This run uses the ASAP7 PDK with modified .lib files. The gates' delay, capacitance and power values were changed, so the results differ from those of the original ASAP7. The other PDK files (.lef, .gds, wire RC) are unchanged.

File: src/rtl/hazard_stall_controller.sv
`default_nettype none
// ============================================================================
// hazard_stall_controller : pipeline freeze / branch flush / load-use stall
// Revision: 1.0
// ============================================================================
module hazard_stall_controller #(
    parameter int WAIT_TIMEOUT = 255,
    parameter int CNT_W        = 16
) (
    input  logic             clk,
    input  logic             rst_n,
    input  logic [4:0]       IF_ID_RegRs1,
    input  logic [4:0]       IF_ID_RegRs2,
    input  logic             ID_EX_MemRead,
    input  logic [4:0]       ID_EX_RegRd,
    input  logic             EX_Branch_Taken,
    input  logic             MEM_Req,
    input  logic             DMem_Ready,
    output logic             PC_Write,
    output logic             IF_ID_Write,
    output logic             IF_ID_Flush,
    output logic             ID_EX_Flush,
    output logic             ID_EX_Write,
    output logic             EX_MEM_Write,
    output logic             MEM_WB_Bubble,
    output logic             Mem_Timeout,
    output logic [CNT_W-1:0] Stall_Count,
    output logic [CNT_W-1:0] Flush_Count
);

    typedef enum logic [1:0] {
        S_RUN   = 2'd0,
        S_WAIT  = 2'd1,
        S_ABORT = 2'd2
    } state_t;

    state_t            state_q, state_d;
    logic [15:0]       wait_cnt_q, wait_cnt_d;
    logic [16:0]       wait_cnt_inc;
    logic              timeout_q, timeout_d;
    logic [CNT_W-1:0]  stall_cnt_q, flush_cnt_q;
    logic              freeze;
    logic              load_use;

    assign freeze   = (state_q != S_ABORT) && MEM_Req && !DMem_Ready;
    assign load_use = ID_EX_MemRead && (ID_EX_RegRd != 5'd0) &&
                      ((ID_EX_RegRd == IF_ID_RegRs1) || (ID_EX_RegRd == IF_ID_RegRs2));

    // Count of freeze cycles including the current one while waiting.
    assign wait_cnt_inc = {1'b0, wait_cnt_q} + 17'd1;

    always_comb begin
        PC_Write      = 1'b1;
        IF_ID_Write   = 1'b1;
        ID_EX_Write   = 1'b1;
        EX_MEM_Write  = 1'b1;
        IF_ID_Flush   = 1'b0;
        ID_EX_Flush   = 1'b0;
        MEM_WB_Bubble = 1'b0;
        if (rst_n) begin
            if (freeze) begin
                PC_Write      = 1'b0;
                IF_ID_Write   = 1'b0;
                ID_EX_Write   = 1'b0;
                EX_MEM_Write  = 1'b0;
                MEM_WB_Bubble = 1'b1;
            end else begin
                if (EX_Branch_Taken) begin
                    IF_ID_Flush = 1'b1;
                    ID_EX_Flush = 1'b1;
                end else if (load_use) begin
                    PC_Write    = 1'b0;
                    IF_ID_Write = 1'b0;
                    ID_EX_Flush = 1'b1;
                end
                if (state_q == S_ABORT) begin
                    MEM_WB_Bubble = 1'b1;
                end
            end
        end
    end

    always_comb begin
        state_d    = state_q;
        wait_cnt_d = wait_cnt_q;
        timeout_d  = timeout_q;
        case (state_q)
            S_RUN: begin
                if (freeze) begin
                    state_d    = S_WAIT;
                    wait_cnt_d = 16'd1;
                end
            end
            S_WAIT: begin
                if (freeze) begin
                    if (wait_cnt_inc >= 17'(WAIT_TIMEOUT)) begin
                        state_d    = S_ABORT;
                        wait_cnt_d = 16'd0;
                        timeout_d  = 1'b1;
                    end else begin
                        wait_cnt_d = wait_cnt_inc[15:0];
                    end
                end else begin
                    state_d    = S_RUN;
                    wait_cnt_d = 16'd0;
                end
            end
            S_ABORT: begin
                state_d    = S_RUN;
                wait_cnt_d = 16'd0;
            end
            default: begin
                state_d    = S_RUN;
                wait_cnt_d = 16'd0;
            end
        endcase
    end

    always_ff @(posedge clk) begin
        if (!rst_n) begin
            state_q     <= S_RUN;
            wait_cnt_q  <= 16'd0;
            timeout_q   <= 1'b0;
            stall_cnt_q <= '0;
            flush_cnt_q <= '0;
        end else begin
            state_q    <= state_d;
            wait_cnt_q <= wait_cnt_d;
            timeout_q  <= timeout_d;
            if (!PC_Write && (stall_cnt_q != {CNT_W{1'b1}})) begin
                stall_cnt_q <= stall_cnt_q + 1'b1;
            end
            if (IF_ID_Flush && (flush_cnt_q != {CNT_W{1'b1}})) begin
                flush_cnt_q <= flush_cnt_q + 1'b1;
            end
        end
    end

    assign Mem_Timeout = timeout_q;
    assign Stall_Count = stall_cnt_q;
    assign Flush_Count = flush_cnt_q;

endmodule
`default_nettype wire

File: config.mk
export PLATFORM = asap7
export DESIGN_NAME = hazard_stall_controller
export DESIGN_NICKNAME = d
export VERILOG_FILES = /design/src/rtl/hazard_stall_controller.sv
export SDC_FILE = /design/constraint.sdc
export NUM_CORES = 1
export LEC_CHECK = 0
export BC_NLDM_LIB_FILES = /design/modified/asap7sc7p5t_AO_RVT_FF_nldm_211120.lib /design/modified/asap7sc7p5t_INVBUF_RVT_FF_nldm_220122.lib /design/modified/asap7sc7p5t_OA_RVT_FF_nldm_211120.lib /design/modified/asap7sc7p5t_SIMPLE_RVT_FF_nldm_211120.lib /design/modified/asap7sc7p5t_SEQ_RVT_FF_nldm_220123.lib
export BUFFER_PORTS_ARGS = -buffer_cell BUFx4_ASAP7_75t_R
export CAP_MARGIN = 20
export CORE_MARGIN = 2
export CORE_UTILIZATION = 49
export CORNER = BC
export CTS_CLUSTER_SIZE = 16
export DETAILED_ROUTE_END_ITERATION = 10
export HOLD_SLACK_MARGIN = 3.0
export PLACE_DENSITY = 0.74
export SLEW_MARGIN = 20
export SYNTH_ARGS = -nofsm -noshare
export SYNTH_HDL_FRONTEND = slang
export SYNTH_SLANG_ARGS = --single-unit
File: constraint.sdc
# times in ps, capacitances in fF
create_clock -name clk -period 170 [get_ports clk]
set_input_delay 8.5 -clock clk [delete_from_list [all_inputs] [get_ports clk]]
set_output_delay 8.5 -clock clk [all_outputs]
set_load 2 [all_outputs]
File: asap7_excerpts/config.mk
# From asap7/config.mk (excerpt)
# A value set with ?= is a default, which the design's own settings replace.
export DONT_USE_CELLS          = *x1p*_ASAP7* *xp*_ASAP7*
export DONT_USE_CELLS          += SDF* ICG*
export MIN_ROUTING_LAYER       ?= M2
export MIN_CLK_ROUTING_LAYER   ?= M4
export MAX_ROUTING_LAYER       ?= M7
File: asap7_excerpts/tech.lef
# From asap7/lef/asap7_tech_1x_201209.lef (excerpt)
LAYER M2
  TYPE ROUTING ;
  DIRECTION HORIZONTAL ;
  WIDTH 0.018 ;
  PITCH 0.045 0.036 ;
END M2
LAYER M3
  TYPE ROUTING ;
  DIRECTION VERTICAL ;
  PITCH 0.036 ;
  WIDTH 0.018 ;
END M3
LAYER M4
  TYPE ROUTING ;
  DIRECTION HORIZONTAL ;
  PITCH 0.048 ;
  WIDTH 0.024 ;
END M4
LAYER M5
  TYPE ROUTING ;
  DIRECTION VERTICAL ;
  PITCH 0.048 ;
  WIDTH 0.024 ;
END M5
LAYER M6
  TYPE ROUTING ;
  DIRECTION HORIZONTAL ;
  PITCH 0.064 ;
  WIDTH 0.032 ;
END M6
LAYER M7
  TYPE ROUTING ;
  DIRECTION VERTICAL ;
  PITCH 0.064 ;
  WIDTH 0.032 ;
  TYPE ROUTING ;
  DIRECTION VERTICAL ;
END M7
# From asap7/lef/asap7sc7p5t_28_R_1x_220121a.lef (excerpt)
SITE asap7sc7p5t
  CLASS CORE ;
  SIZE 0.054 BY 0.270 ;
END asap7sc7p5t
File: asap7_excerpts/setRC.tcl
# From asap7/setRC.tcl (excerpt)
# Resistance in kohm and capacitance in fF, per um of wire. Final timing uses extracted values instead.
set_layer_rc -layer M2 -resistance 4.62311E-02 -capacitance 1.84542E-01
set_layer_rc -layer M3 -resistance 3.63251E-02 -capacitance 1.53955E-01
set_layer_rc -layer M4 -resistance 2.03083E-02 -capacitance 1.89434E-01
set_layer_rc -layer M5 -resistance 1.93005E-02 -capacitance 1.71593E-01
set_layer_rc -layer M6 -resistance 1.18619E-02 -capacitance 1.76146E-01
set_layer_rc -layer M7 -resistance 1.25311E-02 -capacitance 1.47030E-01
set_wire_rc -signal -resistance 3.23151E-02 -capacitance 1.73323E-01
set_wire_rc -clock -resistance 5.13971E-02 -capacitance 1.44549E-01
File: asap7_excerpts/modified/cells.lib
/* modified .lib (not the original values) */
/* An excerpt, not the whole library; the values are the modified ones that the flow read. Cells:
   for some kinds of gate, the type with the most instances after synthesis of the first run. Some
   cells of the worst setup path after layout of the first run are included. Delay tables are given
   for some arcs of that path, cut to the rows and columns near its slews and loads. Where several
   tables fit an arc's edges, the slowest sets its delay; tables that set no delay on this path are
   left out. The other tables are samples, cut to their first index points. All files have the units
   and conditions of the first. Everything else is left out. */
/* /design/modified/asap7sc7p5t_AO_RVT_FF_nldm_211120.lib (modified) */
library (asap7sc7p5t_AO_RVT_FF_nldm_211120) {
  delay_model : table_lookup;
  capacitive_load_unit (1,ff);
  leakage_power_unit : "1pW";
  time_unit : "1ps";
  voltage_unit : "1V";
  input_threshold_pct_fall : 50;
  input_threshold_pct_rise : 50;
  nom_voltage : 0.77;
  output_threshold_pct_fall : 50;
  output_threshold_pct_rise : 50;
  slew_lower_threshold_pct_fall : 10;
  slew_lower_threshold_pct_rise : 10;
  slew_upper_threshold_pct_fall : 90;
  slew_upper_threshold_pct_rise : 90;
  lu_table_template (delay_template_7x7_x1) {
    variable_1 : input_net_transition;
    variable_2 : total_output_net_capacitance;
  }
  cell (AO21x1_ASAP7_75t_R) {
    area : 0.08748;
    leakage_power () {
      value : 68.8927;
    }
    pin (Y) {
      direction : output;
      function : "(A1 * A2) + (B)";
      timing () {
        related_pin : "A1";
        timing_sense : positive_unate;
        timing_type : combinational;
        cell_rise (delay_template_7x7_x1) {
          index_1 ("5, 10");
          index_2 ("0.72, 1.44");
          values ( \
            "9.59829, 11.369", \
            "10.2817, 12.0553" \
          );
        }
      }
    }
    pin (A1) {
      direction : input;
      capacitance : 0.564207;
    }
    pin (A2) {
      direction : input;
      capacitance : 0.577097;
    }
    pin (B) {
      direction : input;
      capacitance : 0.577361;
    }
  }
}
/* /design/modified/asap7sc7p5t_INVBUF_RVT_FF_nldm_220122.lib (modified) */
library (asap7sc7p5t_INVBUF_RVT_FF_nldm_211120) {
  lu_table_template (delay_template_7x7_x1) {
    variable_1 : input_net_transition;
    variable_2 : total_output_net_capacitance;
  }
  power_lut_template (power_template_7x7_x1) {
    variable_1 : input_transition_time;
    variable_2 : total_output_net_capacitance;
  }
  cell (BUFx2_ASAP7_75t_R) {
    area : 0.0729;
    leakage_power () {
      value : 42.6195;
    }
    pin (Y) {
      direction : output;
      function : "A";
    }
    pin (A) {
      direction : input;
      capacitance : 0.507797;
    }
  }
  cell (BUFx3_ASAP7_75t_R) {
    area : 0.08748;
    pin (Y) {
      direction : output;
      function : "A";
      timing () {
        related_pin : "A";
        timing_sense : positive_unate;
        timing_type : combinational;
        cell_fall (delay_template_7x7_x1) {
          index_1 ("5, 10");
          index_2 ("5.76, 11.52");
          values ( \
            "12.0465, 15.5489", \
            "13.2206, 16.7243" \
          );
        }
      }
    }
    pin (A) {
      direction : input;
      capacitance : 0.610291;
    }
  }
  cell (INVx1_ASAP7_75t_R) {
    area : 0.04374;
    leakage_power () {
      value : 23.1575;
    }
    pin (Y) {
      direction : output;
      function : "!A";
      timing () {
        related_pin : "A";
        timing_sense : negative_unate;
        timing_type : combinational;
        cell_rise (delay_template_7x7_x1) {
          index_1 ("5, 10, 20");
          index_2 ("0.72, 1.44, 2.88");
          values ( \
            "3.4492, 4.76071, 7.32886", \
            "4.43076, 5.87751, 8.43409", \
            "5.81985, 7.74158, 10.7698" \
          );
        }
      }
      internal_power () {
        related_pin : "A";
        rise_power (power_template_7x7_x1) {
          index_1 ("5, 10, 20");
          index_2 ("0.72, 1.44, 2.88");
          values ( \
            "0.17797, 0.183293, 0.18766", \
            "0.171355, 0.174558, 0.1778", \
            "0.173665, 0.174917, 0.175961" \
          );
        }
      }
    }
    pin (A) {
      direction : input;
      capacitance : 0.676879;
    }
  }
}
/* /design/modified/asap7sc7p5t_OA_RVT_FF_nldm_211120.lib (modified) */
library (asap7sc7p5t_OA_RVT_FF_nldm_211120) {
  lu_table_template (delay_template_7x7_x1) {
    variable_1 : input_net_transition;
    variable_2 : total_output_net_capacitance;
  }
  cell (OA211x2_ASAP7_75t_R) {
    area : 0.11664;
    leakage_power () {
      value : 81.3038;
    }
    pin (Y) {
      direction : output;
      function : "(A1 * B * C) + (A2 * B * C)";
      timing () {
        related_pin : "A2";
        timing_sense : positive_unate;
        timing_type : combinational;
        cell_rise (delay_template_7x7_x1) {
          index_1 ("5, 10, 20");
          index_2 ("1.44, 2.88");
          values ( \
            "15.318, 17.6711", \
            "16.2914, 18.6087", \
            "18.5857, 20.8872" \
          );
        }
      }
    }
    pin (A1) {
      direction : input;
      capacitance : 0.616929;
    }
    pin (A2) {
      direction : input;
      capacitance : 0.650278;
    }
    pin (B) {
      direction : input;
      capacitance : 0.498199;
    }
    pin (C) {
      direction : input;
      capacitance : 0.509878;
    }
  }
  cell (OAI22x1_ASAP7_75t_R) {
    area : 0.1458;
    pin (Y) {
      direction : output;
      function : "(!A1 * !A2) + (!B1 * !B2)";
      timing () {
        related_pin : "B1";
        timing_sense : negative_unate;
        timing_type : combinational;
        when : "(A1 * A2 * !B2)";
        cell_rise (delay_template_7x7_x1) {
          index_1 ("5, 10, 20, 40");
          index_2 ("5.76, 11.52");
          values ( \
            "17.8285, 29.6817", \
            "18.7863, 30.7011", \
            "20.7589, 32.6512", \
            "24.5705, 36.383" \
          );
        }
      }
    }
    pin (A1) {
      direction : input;
      capacitance : 1.36531;
    }
    pin (A2) {
      direction : input;
      capacitance : 1.52212;
    }
    pin (B1) {
      direction : input;
      capacitance : 1.259;
    }
    pin (B2) {
      direction : input;
      capacitance : 1.42416;
    }
  }
}
/* /design/modified/asap7sc7p5t_SIMPLE_RVT_FF_nldm_211120.lib (modified) */
library (asap7sc7p5t_SIMPLE_RVT_FF_nldm_250407) {
  lu_table_template (delay_template_7x7) {
    variable_1 : input_net_transition;
    variable_2 : total_output_net_capacitance;
  }
  power_lut_template (power_template_7x7) {
    variable_1 : input_transition_time;
    variable_2 : total_output_net_capacitance;
  }
  cell (AND2x2_ASAP7_75t_R) {
    area : 0.08748;
    cell_leakage_power : 74.0255;
    leakage_power () {
      value : 74.0255;
    }
    pin (Y) {
      direction : output;
      function : "(A * B)";
      timing () {
        related_pin : "A";
        timing_sense : positive_unate;
        timing_type : combinational;
        cell_rise (delay_template_7x7) {
          index_1 ("5, 10, 20");
          index_2 ("1.44, 2.88");
          values ( \
            "8.94248, 10.4737", \
            "9.53936, 11.0691", \
            "10.6046, 12.1425" \
          );
        }
      }
    }
    pin (A) {
      direction : input;
      capacitance : 0.672977;
    }
    pin (B) {
      direction : input;
      capacitance : 0.686643;
    }
  }
  cell (NAND2x1_ASAP7_75t_R) {
    area : 0.08748;
    cell_leakage_power : 40.1625;
    leakage_power () {
      value : 40.1625;
    }
    pin (Y) {
      direction : output;
      function : "(!A) + (!B)";
      timing () {
        related_pin : "A";
        timing_sense : negative_unate;
        timing_type : combinational;
        cell_rise (delay_template_7x7) {
          index_1 ("5, 10, 20");
          index_2 ("0.72, 1.44");
          values ( \
            "7.44474, 9.36691", \
            "9.01822, 10.9519", \
            "11.8025, 14.1033" \
          );
        }
      }
    }
    pin (A) {
      direction : input;
      capacitance : 1.19767;
    }
    pin (B) {
      direction : input;
      capacitance : 1.19941;
    }
  }
  cell (NOR2x1_ASAP7_75t_R) {
    area : 0.08748;
    cell_leakage_power : 30.2761;
    leakage_power () {
      value : 30.2761;
    }
    pin (Y) {
      direction : output;
      function : "(!A * !B)";
      timing () {
        related_pin : "A";
        timing_sense : negative_unate;
        timing_type : combinational;
        cell_rise (delay_template_7x7) {
          index_1 ("5, 10");
          index_2 ("0.72, 1.44, 2.88");
          values ( \
            "4.66781, 5.96741, 8.50925", \
            "5.50625, 6.84733, 9.40188" \
          );
        }
      }
    }
    pin (A) {
      direction : input;
      capacitance : 1.20928;
    }
    pin (B) {
      direction : input;
      capacitance : 1.22565;
    }
  }
  cell (OR3x1_ASAP7_75t_R) {
    area : 0.08748;
    cell_leakage_power : 52.4208;
    leakage_power () {
      value : 52.4208;
    }
    pin (Y) {
      direction : output;
      function : "(A) + (B) + (C)";
    }
    pin (A) {
      direction : input;
      capacitance : 0.705991;
    }
    pin (B) {
      direction : input;
      capacitance : 0.662242;
    }
    pin (C) {
      direction : input;
      capacitance : 0.697969;
    }
  }
  cell (OR4x1_ASAP7_75t_R) {
    area : 0.10206;
    pin (Y) {
      direction : output;
      function : "(A) + (B) + (C) + (D)";
      timing () {
        related_pin : "C";
        timing_sense : positive_unate;
        timing_type : combinational;
        cell_fall (delay_template_7x7) {
          index_1 ("10, 20");
          index_2 ("0.72, 1.44");
          values ( \
            "14.2474, 15.8254", \
            "15.2193, 16.7953" \
          );
        }
      }
    }
    pin (A) {
      direction : input;
      capacitance : 0.709484;
    }
    pin (B) {
      direction : input;
      capacitance : 0.662737;
    }
    pin (C) {
      direction : input;
      capacitance : 0.661321;
    }
    pin (D) {
      direction : input;
      capacitance : 0.680878;
    }
  }
  cell (XNOR2x2_ASAP7_75t_R) {
    area : 0.16038;
    cell_leakage_power : 98.7936;
    leakage_power () {
      value : 98.7936;
    }
    pin (Y) {
      direction : output;
      function : "(A * B) + (!A * !B)";
      timing () {
        related_pin : "A";
        timing_sense : non_unate;
        timing_type : combinational;
        cell_rise (delay_template_7x7) {
          index_1 ("5, 10");
          index_2 ("1.44, 2.88");
          values ( \
            "12.4412, 13.8016", \
            "13.1344, 14.4981" \
          );
        }
      }
      internal_power () {
        related_pin : "B";
        rise_power (power_template_7x7) {
          index_1 ("5, 10");
          index_2 ("1.44, 2.88");
          values ( \
            "1.56314, 1.58781", \
            "1.5482, 1.5714" \
          );
        }
      }
    }
    pin (A) {
      direction : input;
      capacitance : 0.85497;
    }
    pin (B) {
      direction : input;
      capacitance : 0.801329;
    }
  }
}
/* /design/modified/asap7sc7p5t_SEQ_RVT_FF_nldm_220123.lib (modified) */
library (asap7sc7p5t_SEQ_RVT_FF_nldm_220123) {
  lu_table_template (delay_template_7x7) {
    variable_1 : input_net_transition;
    variable_2 : total_output_net_capacitance;
  }
  power_lut_template (passive_power_template_7x1) {
    variable_1 : input_transition_time;
  }
  cell (DFFHQNx1_ASAP7_75t_R) {
    area : 0.2916;
    leakage_power () {
      value : 64.8001;
    }
    pin (QN) {
      direction : output;
      function : "IQN";
      timing () {
        related_pin : "CLK";
        timing_sense : non_unate;
        timing_type : rising_edge;
        cell_fall (delay_template_7x7) {
          index_1 ("20, 40, 80");
          index_2 ("1.44, 2.88, 5.76, 11.52");
          values ( \
            "30.4252, 34.8117, 41.5468, 52.7896", \
            "33.4053, 37.7908, 44.5257, 55.7607", \
            "37.3374, 41.7206, 48.4615, 59.6841" \
          );
        }
      }
    }
    pin (CLK) {
      direction : input;
      capacitance : 0.579431;
      internal_power () {
        when : "(!D * !QN)";
        fall_power (passive_power_template_7x1) {
          index_1 ("5, 10");
          values ( \
            "1.1314, 1.12227" \
          );
        }
      }
    }
    pin (D) {
      direction : input;
      capacitance : 0.689698;
    }
    ff (IQN,IQNN) {
      clocked_on : "CLK";
      next_state : "!D";
    }
  }
}
The following results are with the modified .lib, not the original.
Cells and area after synthesis of the first run, for the excerpt's cell types
{"cell": "DFFHQNx1", "n": 43, "area_um2": 12.539}
{"cell": "INVx1", "n": 41, "area_um2": 1.793}
{"cell": "XNOR2x2", "n": 20, "area_um2": 3.208}
{"cell": "AND2x2", "n": 20, "area_um2": 1.750}
{"cell": "AO21x1", "n": 13, "area_um2": 1.137}
{"cell": "OA211x2", "n": 12, "area_um2": 1.400}
{"cell": "OR3x1", "n": 12, "area_um2": 1.050}
{"cell": "BUFx2", "n": 11, "area_um2": 0.802}
{"cell": "NAND2x1", "n": 10, "area_um2": 0.875}
{"cell": "NOR2x1", "n": 9, "area_um2": 0.787}
{"cell": "OR4x1", "n": 7, "area_um2": 0.714}
{"cell": "OAI22x1", "n": 1, "area_um2": 0.146}
{"cell": "other types (19)", "n": 70, "area_um2": 7.786}
{"cell": "total", "n": 269, "area_um2": 33.986}

Cell delays on the worst setup path of the routed design of the first run
Loads are pin plus wire capacitance. Wire resistance can move a delay away from a plain table lookup.
{"block": "layout_launch", "kind": "reg2reg", "launch_clock_arrival_ps": 29.6}
{"cell": "DFFHQNx1", "arc": "CLK -> QN", "edge_in_out": "rise -> fall", "wire_delay_in_ps": 0.0, "input_transition_ps": 24.0, "load_cap_fF": 2.94, "arc_delay_ps": 35.4, "t_out_ps": 65.0}
{"cell": "OR5x1", "arc": "B -> Y", "edge_in_out": "fall -> fall", "wire_delay_in_ps": 0.3, "input_transition_ps": 19.4, "load_cap_fF": 3.72, "arc_delay_ps": 22.5, "t_out_ps": 87.8}
{"cell": "OR3x2", "arc": "C -> Y", "edge_in_out": "fall -> fall", "wire_delay_in_ps": 0.5, "input_transition_ps": 15.6, "load_cap_fF": 5.17, "arc_delay_ps": 17.8, "t_out_ps": 106.0}
{"cell": "OR4x1", "arc": "C -> Y", "edge_in_out": "fall -> fall", "wire_delay_in_ps": 0.6, "input_transition_ps": 11.7, "load_cap_fF": 1.35, "arc_delay_ps": 15.7, "t_out_ps": 122.4}
{"cell": "BUFx3", "arc": "A -> Y", "edge_in_out": "fall -> fall", "wire_delay_in_ps": 0.1, "input_transition_ps": 7.3, "load_cap_fF": 6.65, "arc_delay_ps": 12.7, "t_out_ps": 135.2}
{"cell": "OAI22x1", "arc": "B1 -> Y", "edge_in_out": "fall -> rise", "wire_delay_in_ps": 0.3, "input_transition_ps": 11.2, "load_cap_fF": 7.07, "arc_delay_ps": 21.5, "t_out_ps": 157.0}
{"cell": "OR3x1", "arc": "C -> Y", "edge_in_out": "rise -> rise", "wire_delay_in_ps": 0.4, "input_transition_ps": 40.8, "load_cap_fF": 1.50, "arc_delay_ps": 11.1, "t_out_ps": 168.5}
{"cell": "OA211x2", "arc": "A2 -> Y", "edge_in_out": "rise -> rise", "wire_delay_in_ps": 0.1, "input_transition_ps": 6.6, "load_cap_fF": 0.76, "arc_delay_ps": 14.5, "t_out_ps": 183.1}
{"block": "layout_capture", "arrival_ps": 183.2, "required_time_ps": 193.5, "slack_ps": 10.4}

The following results are with the modified .lib, not the original.
==> key figures, run 1 <==
Global routing
  • First-pass GRT wire length: 1108 um
  • Number of global-route vias before repair: 2386
  • Grt ovf: 0
  • All-Layer GR Usage: 0.05521
  • Largest net degree at the start of global routing: 22

Placed design
  • GP Congestion: 0.5432
  • Hpwl dp: 534.4 um
  • Placed Cells: 386
  • Port bufs: 60
  • DP Area: 41.64 um^2

STA
  • Final Max Tran Viols: 0
  • Max-Slew Margin vs Limit: 0.8559
  • Fin Setup TNS: 0 ps
  • Worst slew pin tran: 46.12 ps
  • Fin. Hold Viols: 0
  • Tmin final: 159.6 ps
  • RSZ-0062 raised after global routing: false
  • Final setup fails: 0
  • Layout Skew: 3.490 ps
  • Fmax: 6.265 GHz
  • Final period util: 0.9390

Setup path
  • Setup CP Type: register to register
  • Slowest CP cell: DFFHQNx1
  • CP max FO: 8
  • Worst R2R Setup Slack: 10 ps
  • Worst setup path start: Stall_Count[1]
  • Reg2reg path depth: 7
  • CP Launch Type: register
  • Worst Path Arrival: 183 ps
  • R2R Path End: Stall_Count[10]
  • Crit path required time: 194 ps
  • Worst r2r src: Stall_Count[1]
  • Element type at the critical path end: register
  • Cells along the critical path: OR5x1, OR3x2, OR4x1, BUFx3, OAI22x1, OR3x1, OA211x2
  • CP peak stage delay: 35 ps

Power
  • P per Cell Area: 21320 mW/mm^2
  • Net switching power: 0.1831 mW
  • P_leak: 17.49 nW
  • Clock network fraction of design power: 0.229
  • Worst vdd ir: 5062 uV
  • Sequential Power Share: 0.657
  • Internal Power: 0.7229 mW
  • Switch share: 0.2021
  • Total power draw: 0.9060 mW
  • Comb pwr share: 0.114

CTS
  • CTS tree: built
  • Clock latency on the worst-skew pair: 30 ps
  • CTS clk-pin slew, worst paths: 24 ps
  • CTS Sinks: 43
  • CTS Buf Count: 5
  • CTS max path bufs: 2
  • Clock Root Buffer: BUFx2
  • Max H-tree Level: 2

Synthesis
  • Post-synthesis sequential area ratio: 0.3689
  • Synth Net Count: 290
  • Post-synthesis cell count: 269
  • #FFs+latches synth: 43
  • Syn_area_per_cell: 0.1263 um^2
  • Ys Warns: 1
  • Distinct cells, synth: 31
  • Top_reg_cell synth: DFFHQNx1
  • Cell Area, Synth: 33.99 um^2
  • Async set-reset flop share out of synthesis: 0

Detailed routing
  • Drt wl/cell: 1.690 um
  • Initial drt markers: 74
  • Final ANT Viol Nets: 0
  • Top sig layer: M5
  • Post-Route WL: 671 um
  • M3 wire length: 293 um
  • M2 WL: 268 um
  • DR DRC count: 0
  • M4 wire len: 87 um
  • Via density: 6.270
  • Drt pass-1 iters: 2
  • Routed vias: 2489

Cells and area
  • Area Overhead vs Synth: 25.01%
  • Final Instance Count excl. Fillers: 397
  • Post-layout instance area: 42.49 um^2
  • Share of post-route cells with drive strength above 1: 0.4599
  • Nets: 357
  • Antenna cells: 0
  • Final core occ: 0.6349

Hold path
  • HP Start: MEM_Req
  • WHS Path Cells: 4
  • HP Class: input pin to register
  • Worst Hold Endpoint: wait_cnt_q[0]

Die
  • Die W: 12.33 um
  • I/O pin count: 61
  • Core Area: 66.92 um^2
  • Die Y: 12.33 um
  • Initial core utilization: 0.5078
  • Die area: 152.0 um^2
  • Std cell rows: 30

Flow run
  • Maximum capacitance violations: 0

Run status
  • Status: finished, final reports clean
[stage by stage]
step,setup slack (ps),hold slack (ps)
global placement,12.74,27.70
CTS,11.78,3.623
detailed placement,11.13,27.50
floorplan,8.745,20.56
finish,10.37,4.708
global route,6.292,4.193
[synth_stat cells (9+ instances only)]
master / number / area, um^2
INVx1: 41 / 1.793
NOR2x1: 9 / 0.7873
AO21x1: 13 / 1.137
OA21x2: 9 / 0.9185
AND2x2: 20 / 1.750
NAND2x1: 10 / 0.8748
DFFHQNx1: 43 / 12.54
AND3x1: 20 / 1.750
XNOR2x2: 20 / 3.208
OR3x1: 12 / 1.050
OA211x2: 12 / 1.400
BUFx2: 11 / 0.8019
[power by group through the flow]
stage | sequential [mW] | clock, mW | combinational, mW
global placement | 0.620 | 0 | 0.101
CTS | 0.596 | 0.211 | 0.103
floorplan | 0.621 | 0 | 0.0659
detailed placement | 0.620 | 0 | 0.102
global route | 0.596 | 0.224 | 0.107
finish | 0.596 | 0.208 | 0.103
[cell families after synthesis]
kind of cell           count (synthesis)  share of synthesized area
buffers and inverters                 54                    0.08494
AO/OA/AOI/OAI                         46                     0.1540
XOR/XNOR                              22                     0.1042
AND/OR/NAND/NOR                      104                     0.2879
flip-flops                            43                     0.3689
[worst max-delay path, delay by kind of cell, from the launching register on]
family                 cells  cell delay (ps)
AO/OA/AOI/OAI              2               36
buffers and inverters      1               13
flip-flops                 1               35
AND/OR/NAND/NOR            4               67
[metal layers]
layer	GRT usage	vias to the layer above
M4	0.03709	32
M1	-	1037
M2	0.1197	1283
M6	0	0
M5	0.01591	0
M3	0.09942	137
M7	0	-
[flip-flops by register name, indices dropped and copies added, names as in the netlist]
name         count
state_q          2
Stall_Count     16
wait_cnt_q       8
Flush_Count     16
Mem_Timeout      1
[layout by cell type (no fill, tap or decap), types with 2 or more instances in the layout]
cell type	n
AO21x1	13
NOR3x1	2
AND3x2	4
NAND2x1	10
OR5x1	3
AND4x1	7
OA211x2	12
INVx1	41
BUFx4	60
XNOR2x2	20
BUFx2	8
AND5x1	3
AOI211x1	2
OR3x1	12
OA21x2	9
AOI21x1	2
OAI21x1	4
OR3x2	2
AND2x2	20
OR4x1	7
DFFHQNx1	43
BUFx3	11
NOR2x1	9
OR2x2	4
AND3x1	20
[repair_timing]
action	4_1_cts	5_1_grt
hold endpoints to repair	7	0
hold buffers	3	0
resized for setup	0	0
setup buffers	0	0
[how the worst max path moves through the flow]
stage / endpoint / slack (ps) / depth (start not counted)
2_1_floorplan: Stall_Count[11] / 9 / 8
3_3_place_gp: Stall_Count[10] / 13 / 7
3_5_place_dp: Stall_Count[10] / 11 / 7
4_1_cts: Stall_Count[10] / 12 / 7
5_1_grt: Stall_Count[10] / 6 / 7
6_report: Stall_Count[10] / 10 / 7
[final cells by class]
cell class,instances,area (um^2)
Multi-Input combinational cell,172,18.56
Inverter,41,1.793
Sequential cell,43,12.54
Clock buffer,6,0.4520
Fill cell,385,24.44
Tap cell,60,1.750
Clock inverter,2,0.1750
Timing Repair Buffer,73,7.217
Note: power is estimated with default switching activity, not from simulation.
==> run 2: changes to the inputs <==
CORE_MARGIN = default   (was 2)
CORE_UTILIZATION = 54   (was 49)
PLACE_DENSITY = 0.78   (was 0.74)
clock period = 164 ps   (was 170 ps; I/O delays follow)
The following results are with the modified .lib, not the original.
==> run 2 against run 1 <==
Compared with the run above:
- setup slack got worse by 0.72 ps
- worst hold slack improved by 0.25 ps
- largest cell class unchanged
- cell area increased by 1.8%
- power increased by 23%
==> key figures, run 2 (synthesis gave the netlist of run 1 again) <==
Run status
  • Status: finished, final reports clean

Setup path
  • CP Launch Type: register
  • Element type at the critical path end: register
  • CP peak stage delay: 31 ps (-4 ps)
  • Bufs and invs on worst path: 0 (-1)
  • Cells along the critical path: OR5x1, OR3x2, OR4x1, OA22x2, AO21x1, OA211x2
  • Worst setup path start: Stall_Count[4]
  • Worst Path Arrival: 183 ps (about the same)
  • Slowest CP cell: DFFHQNx1
  • Setup CP Type: register to register
  • Worst R2R Setup Slack: 10 ps (about the same)
  • CP max FO: 15 (+7)
  • Worst r2r src: Stall_Count[4]
  • Crit path required time: 193 ps (about the same)
  • Cell family with most CP delay: compound AO/OA/AOI/OAI gates

STA
  • Max-Slew Margin vs Limit: 0.8544 (-0.001442)
  • Layout Skew: 3.203 ps (-0.2874 ps)
  • Fin. Hold Viols: 0 (unchanged)
  • Tmin final: 154.3 ps (-5.283 ps)
  • RSZ-0062 raised after global routing: false
  • Final setup fails: 0 (unchanged)
  • Fmax: 6.479 GHz (+3.4%)
  • Final period util: 0.9411 (+0.002140)
  • Fin Setup TNS: 0 ps (unchanged)
  • Final Max Tran Viols: 0 (unchanged)
  • Worst slew pin tran: 46.58 ps (+0.4613 ps)

Die
  • Core Area: 61.73 um^2 (-7.8%)
  • Die W: 9.933 um (-19%)
  • Std cell rows: 29 (-3.3%)
  • Die area: 98.66 um^2 (-35%)
  • Initial core utilization: 0.5505 (+0.04270)
  • I/O pin count: 61 (unchanged)
  • Die Y: 9.933 um (-19%)

CTS
  • CTS max path bufs: 2 (unchanged)
  • CTS Sinks: 43 (unchanged)
  • Max H-tree Level: 2 (unchanged)
  • CTS Buf Count: 5 (unchanged)
  • Clock latency on the worst-skew pair: 29 ps (about the same)
  • CTS tree: built
  • Clock Root Buffer: BUFx2
  • Post-CTS resize count: 0 (unchanged)
  • Setup Fix Bufs, Post-CTS: 0 (unchanged)
  • Hold-fix buffers, CTS: 2 (-1)
  • CTS clk-pin slew, worst paths: 24 ps (about the same)

Placed design
  • Port bufs: 60 (unchanged)
  • DP Area: 41.76 um^2 (+0.28%)
  • Hpwl dp: 482.3 um (-9.7%)
  • GP Congestion: 0.5381 (-0.94%)

Cells and area
  • Most common cell after layout, fill and taps aside: BUFx4
  • Sequential Area: 12.54 um^2 (unchanged)
  • Antenna cells: 0 (unchanged)
  • Area Overhead vs Synth: 27.20%
  • # fillers: 337 (-12%)
  • Final core occ: 0.7003 (+0.06542)
  • Multi-input gate area: 18.56 um^2 (unchanged)
  • Share of post-route cells with drive strength above 1: 0.4615 (+0.001598)
  • Post-layout instance area: 43.23 um^2 (+1.8%)
  • Nets: 358 (+0.28%)
  • Commonest cells after routing, fill and taps aside: BUFx4, DFFHQNx1, INVx1

Global routing
  • GR M2 Demand/Resource: 0.1749 (+0.05521)
  • Top Usage Layer GRT: M2
  • First-pass GRT wire length: 1022 um (-7.8%)
  • M4 usage: 0.04136 (+0.004271)
  • Number of global-route vias before repair: 2430 (+1.8%)
  • M3 GRT Util: 0.1438 (+0.04439)
  • All-Layer GR Usage: 0.07877 (+0.02355)
  • Grt ovf: 0 (unchanged)
  • Largest net degree at the start of global routing: 22 (unchanged)

Detailed routing
  • DR DRC count: 0 (unchanged)
  • Post-Route WL: 616 um (-8.2%)
  • Routed vias: 2532 (+1.7%)
  • Drt pass-1 iters: 4 (+2)
  • Final ANT Viol Nets: 0 (unchanged)
  • Via density: 6.394 (+2.0%)
  • Drt wl/cell: 1.556 um (-8.0%)
  • Initial drt markers: 39 (-47%)

Power
  • Clock network fraction of design power: 0.349 (+0.120)
  • Worst vdd ir: 10140 uV (+100%)
  • Internal Power: 0.9212 mW (+27%)
  • P per Cell Area: 25680 mW/mm^2 (+20%)
  • Sequential Power Share: 0.556 (-0.101)
  • Comb pwr share: 0.095 (-0.019)
  • Net switching power: 0.1891 mW (+3.3%)
  • P_leak: 17.98 nW (+2.8%)
  • Switch share: 0.1703 (-0.03179)

Flow run
  • Maximum capacitance violations: 0 (unchanged)

Hold path
  • HP Class: input pin to register
  • HP Start: DMem_Ready
run 2: cell count changes in the layout (fill, tap and decap cells not counted):
| cell | delta |
|---|---|
| BUFx2 | -1 |
| BUFx24 | +2 |
| BUFx3 | +2 |
| INVx3 | -1 |
| INVx5 | -1 |
run 2: cell type report:
class	count	area share
timing repair buffer	74	0.1693
clock buffer	8	0.03069
tap	58	0.03912
multi-input combinational	172	0.4293
sequential	43	0.2901
inverter	41	0.04148
run 2: power by group through the flow:
stage | Sequential [mW] | Combinational, mW | Clock (mW)
after floorplan | 0.644 | 0.0683 | 0
after global placement | 0.643 | 0.104 | 0
after detailed placement | 0.643 | 0.105 | 0
after CTS | 0.617 | 0.106 | 0.389
after global routing | 0.618 | 0.109 | 0.400
final | 0.617 | 0.106 | 0.387
run 2: worst register-to-register path: cells and delay by family (launching register included):
| kind | cells | stage delay (ps) |
|---|---|---|
| AO/OA/AOI/OAI | 3 | 67 |
| flip-flops | 1 | 31 |
| AND/OR/NAND/NOR | 3 | 56 |
run 2: path summary, 6_finish.rpt:
path,end,cells past startpoint
worst min register to register,Stall_Count[15],1
worst max register to register,Stall_Count[10],6
worst max-delay path,Stall_Count[10],6
worst min-delay path,wait_cnt_q[0],5
run 2: through the flow:
step	hold WS, ps	setup WS (ps)	std cells	power, mW
global placement	29.14	12.11	386	0.7468
CTS	3.841	11.54	396	1.113
global route	4.665	6.410	396	1.127
floorplan	20.26	2.745	269	0.7122
detailed placement	29.32	9.722	386	0.7474
finish	4.954	9.656	396	1.110
run 2: per-layer routing:
layer | wire, um | vias up
M2 | 247 | 1332
M3 | 277 | 134
M5 | 24 | 0
M1 | - | 1038
M7 | 0 | -
M6 | 0 | 0
M4 | 67 | 28
==> run 3: changes to the inputs <==
PLACE_DENSITY = 0.87   (was 0.78)
The following results are with the modified .lib, not the original.
==> run 3 against run 2 <==
Compared with the run above:
- routed wire length down 0.97%
- power is 0.23% lower
- die area is the same
- clock power about the same
- via count down 0.32%
- count of clock-buffer cells in the layout is the same
- critical path type unchanged
- highest routed layer unchanged
==> key figures, run 3 (synthesis gave the netlist of run 1 again) <==
STA
  • Layout Skew: 3.458 ps (+0.2549 ps)
  • Fmax: 6.655 GHz (+2.7%)
  • Fin. Hold Viols: 0 (unchanged)
  • Fin Setup TNS: 0 ps (unchanged)
  • Final setup fails: 0 (unchanged)
  • Tmin final: 150.3 ps (-4.070 ps)
  • Max-Slew Margin vs Limit: 0.8578 (+0.003375)
  • Final Max Tran Viols: 0 (unchanged)
  • Worst slew pin tran: 45.50 ps (-1.080 ps)
  • Worst hold slack: 4.464 ps (-0.4902 ps)
  • Final period util: 0.9163 (-0.02482)
  • RSZ-0062 raised after global routing: false

CTS
  • CTS Sinks: 43 (unchanged)
  • Max H-tree Level: 2 (unchanged)
  • CTS clk-pin slew, worst paths: 23 ps (about the same)
  • CTS Buf Count: 5 (unchanged)
  • Clock Root Buffer: BUFx2
  • Setup Fix Bufs, Post-CTS: 0 (unchanged)
  • Post-CTS resize count: 0 (unchanged)
  • CTS tree: built
  • Clock latency on the worst-skew pair: 29 ps (about the same)
  • CTS max path bufs: 2 (unchanged)

Run status
  • Status: finished, final reports clean

Detailed routing
  • Post-Route WL: 610 um (-0.97%)
  • DR DRC count: 0 (unchanged)
  • Via density: 6.342 (-0.82%)
  • Initial drt markers: 53 (+36%)
  • Drt pass-1 iters: 3 (-1)
  • Final ANT Viol Nets: 0 (unchanged)
  • Routed vias: 2524 (-0.32%)
  • Drt wl/cell: 1.533 um (-1.5%)

Setup path
  • Worst r2r src: Stall_Count[4]
  • Worst R2R Setup Slack: 14 ps (+4 ps)
  • Crit path required time: 188 ps (-5 ps)
  • Setup CP Type: register to register
  • CP Launch Type: register
  • CP max FO: 8 (-7)
  • R2R Path End: Stall_Count[10]
  • Element type at the critical path end: register
  • Worst Path Arrival: 174 ps (-9 ps)
  • Reg2reg path depth: 7 (+1)

Hold path
  • HP Class: input pin to register
  • Worst Hold Endpoint: wait_cnt_q[0]
  • WHS Path Cells: 5 (unchanged)
  • HP Start: DMem_Ready

Global routing
  • First-pass GRT wire length: 1047 um (+2.4%)
  • All-Layer GR Usage: 0.07985 (+0.001089)
  • Number of global-route vias before repair: 2432 (+0.082%)
  • Grt ovf: 0 (unchanged)
  • Largest net degree at the start of global routing: 21 (-4.5%)

Die
  • Core Area: 61.73 um^2 (unchanged)
  • Die Y: 9.933 um (unchanged)
  • Die area: 98.66 um^2 (unchanged)
  • Initial core utilization: 0.5505 (unchanged)
  • Std cell rows: 29 (unchanged)
  • I/O pin count: 61 (unchanged)
  • Die W: 9.933 um (unchanged)

Cells and area
  • Share of post-route cells with drive strength above 1: 0.4647 (+0.003167)
  • Nets: 360 (+0.56%)
  • Most common cell after layout, fill and taps aside: BUFx4
  • Antenna cells: 0 (unchanged)
  • Commonest cells after routing, fill and taps aside: BUFx4, DFFHQNx1, INVx1
  • Area Overhead vs Synth: 27.67%
  • Final core occ: 0.7029 (+0.002598)

Placed design
  • Port bufs: 60 (unchanged)
  • Hpwl dp: 490.2 um (+1.6%)
  • GP Congestion: 0.5339 (-0.78%)

Power
  • Worst vdd ir: 7271 uV (-28%)
  • P_leak: 18.08 nW (+0.55%)
  • P per Cell Area: 25530 mW/mm^2 (-0.60%)

Flow run
  • Maximum capacitance violations: 0 (unchanged)
run 3: cell count changes in the layout (fill, tap and decap cells not counted):
cell and change:
BUFx3 +1, BUFx2 +1
run 3: routing by layer:
metal  part of all wire  vias to the layer above  GRT usage  wire, um
M6                    0                        0          0         0
M1                    -                     1043          -         -
M4                0.098                       31    0.03557        60
M2                 0.38                     1335     0.1692       233
M5                0.036                        0    0.02675        22
M7                    0                        -          0         0
M3                 0.48                      115     0.1581       293
run 3: cell type report:
class	count	area [um^2]
Multi-Input combinational cell	172	18.56
Fill cell	313	18.34
Sequential cell	43	12.54
Timing Repair Buffer	76	7.480
Inverter	41	1.793
Tap cell	58	1.691
Clock buffer	8	1.327
run 3: worst max path at each step:
stage	from	end	depth (start not counted)	slack, ps
after detailed placement	Stall_Count[4]	Stall_Count[10]	7	13
after CTS	Stall_Count[4]	Stall_Count[10]	7	13
after floorplan	Stall_Count[2]	Stall_Count[11]	8	3
final	Stall_Count[4]	Stall_Count[10]	7	14
after global placement	Stall_Count[4]	Stall_Count[10]	7	14
after global routing	Stall_Count[3]	Stall_Count[10]	7	7
run 3: where the power goes:
part           switching (mW)  internal (mW)
clock network           0.142          0.242
registers             0.00299          0.614
logic                  0.0413         0.0650
total                   0.186          0.922
run 3: per-stage QoR:
step / std cells / power, mW / area, um^2 / setup slack (ps)
6_report: 398 / 1.108 / 43.39 / 13.73
2_1_floorplan: 269 / 0.7122 / 33.99 / 2.745
3_3_place_gp: 387 / 0.7466 / 41.84 / 14.28
4_1_cts: 397 / 1.110 / 43.32 / 13.17
5_1_grt: 398 / 1.126 / 43.39 / 7.382
3_5_place_dp: 387 / 0.7473 / 41.84 / 12.73
run 3: worst max-delay path: stages, from the launching register on:
cell,delay (ps)
DFFHQNx1,31
OR5x1,20
OR3x2,17
OR4x1,16
BUFx3,13
OAI22x1,21
OR3x1,11
OA211x2,15
run 3: timing repair:
item / CTS / global route
hold buffers: 2 / 1
setup endpoints to repair: 0 / 0
endpoints found under the hold margin: 7 / 1
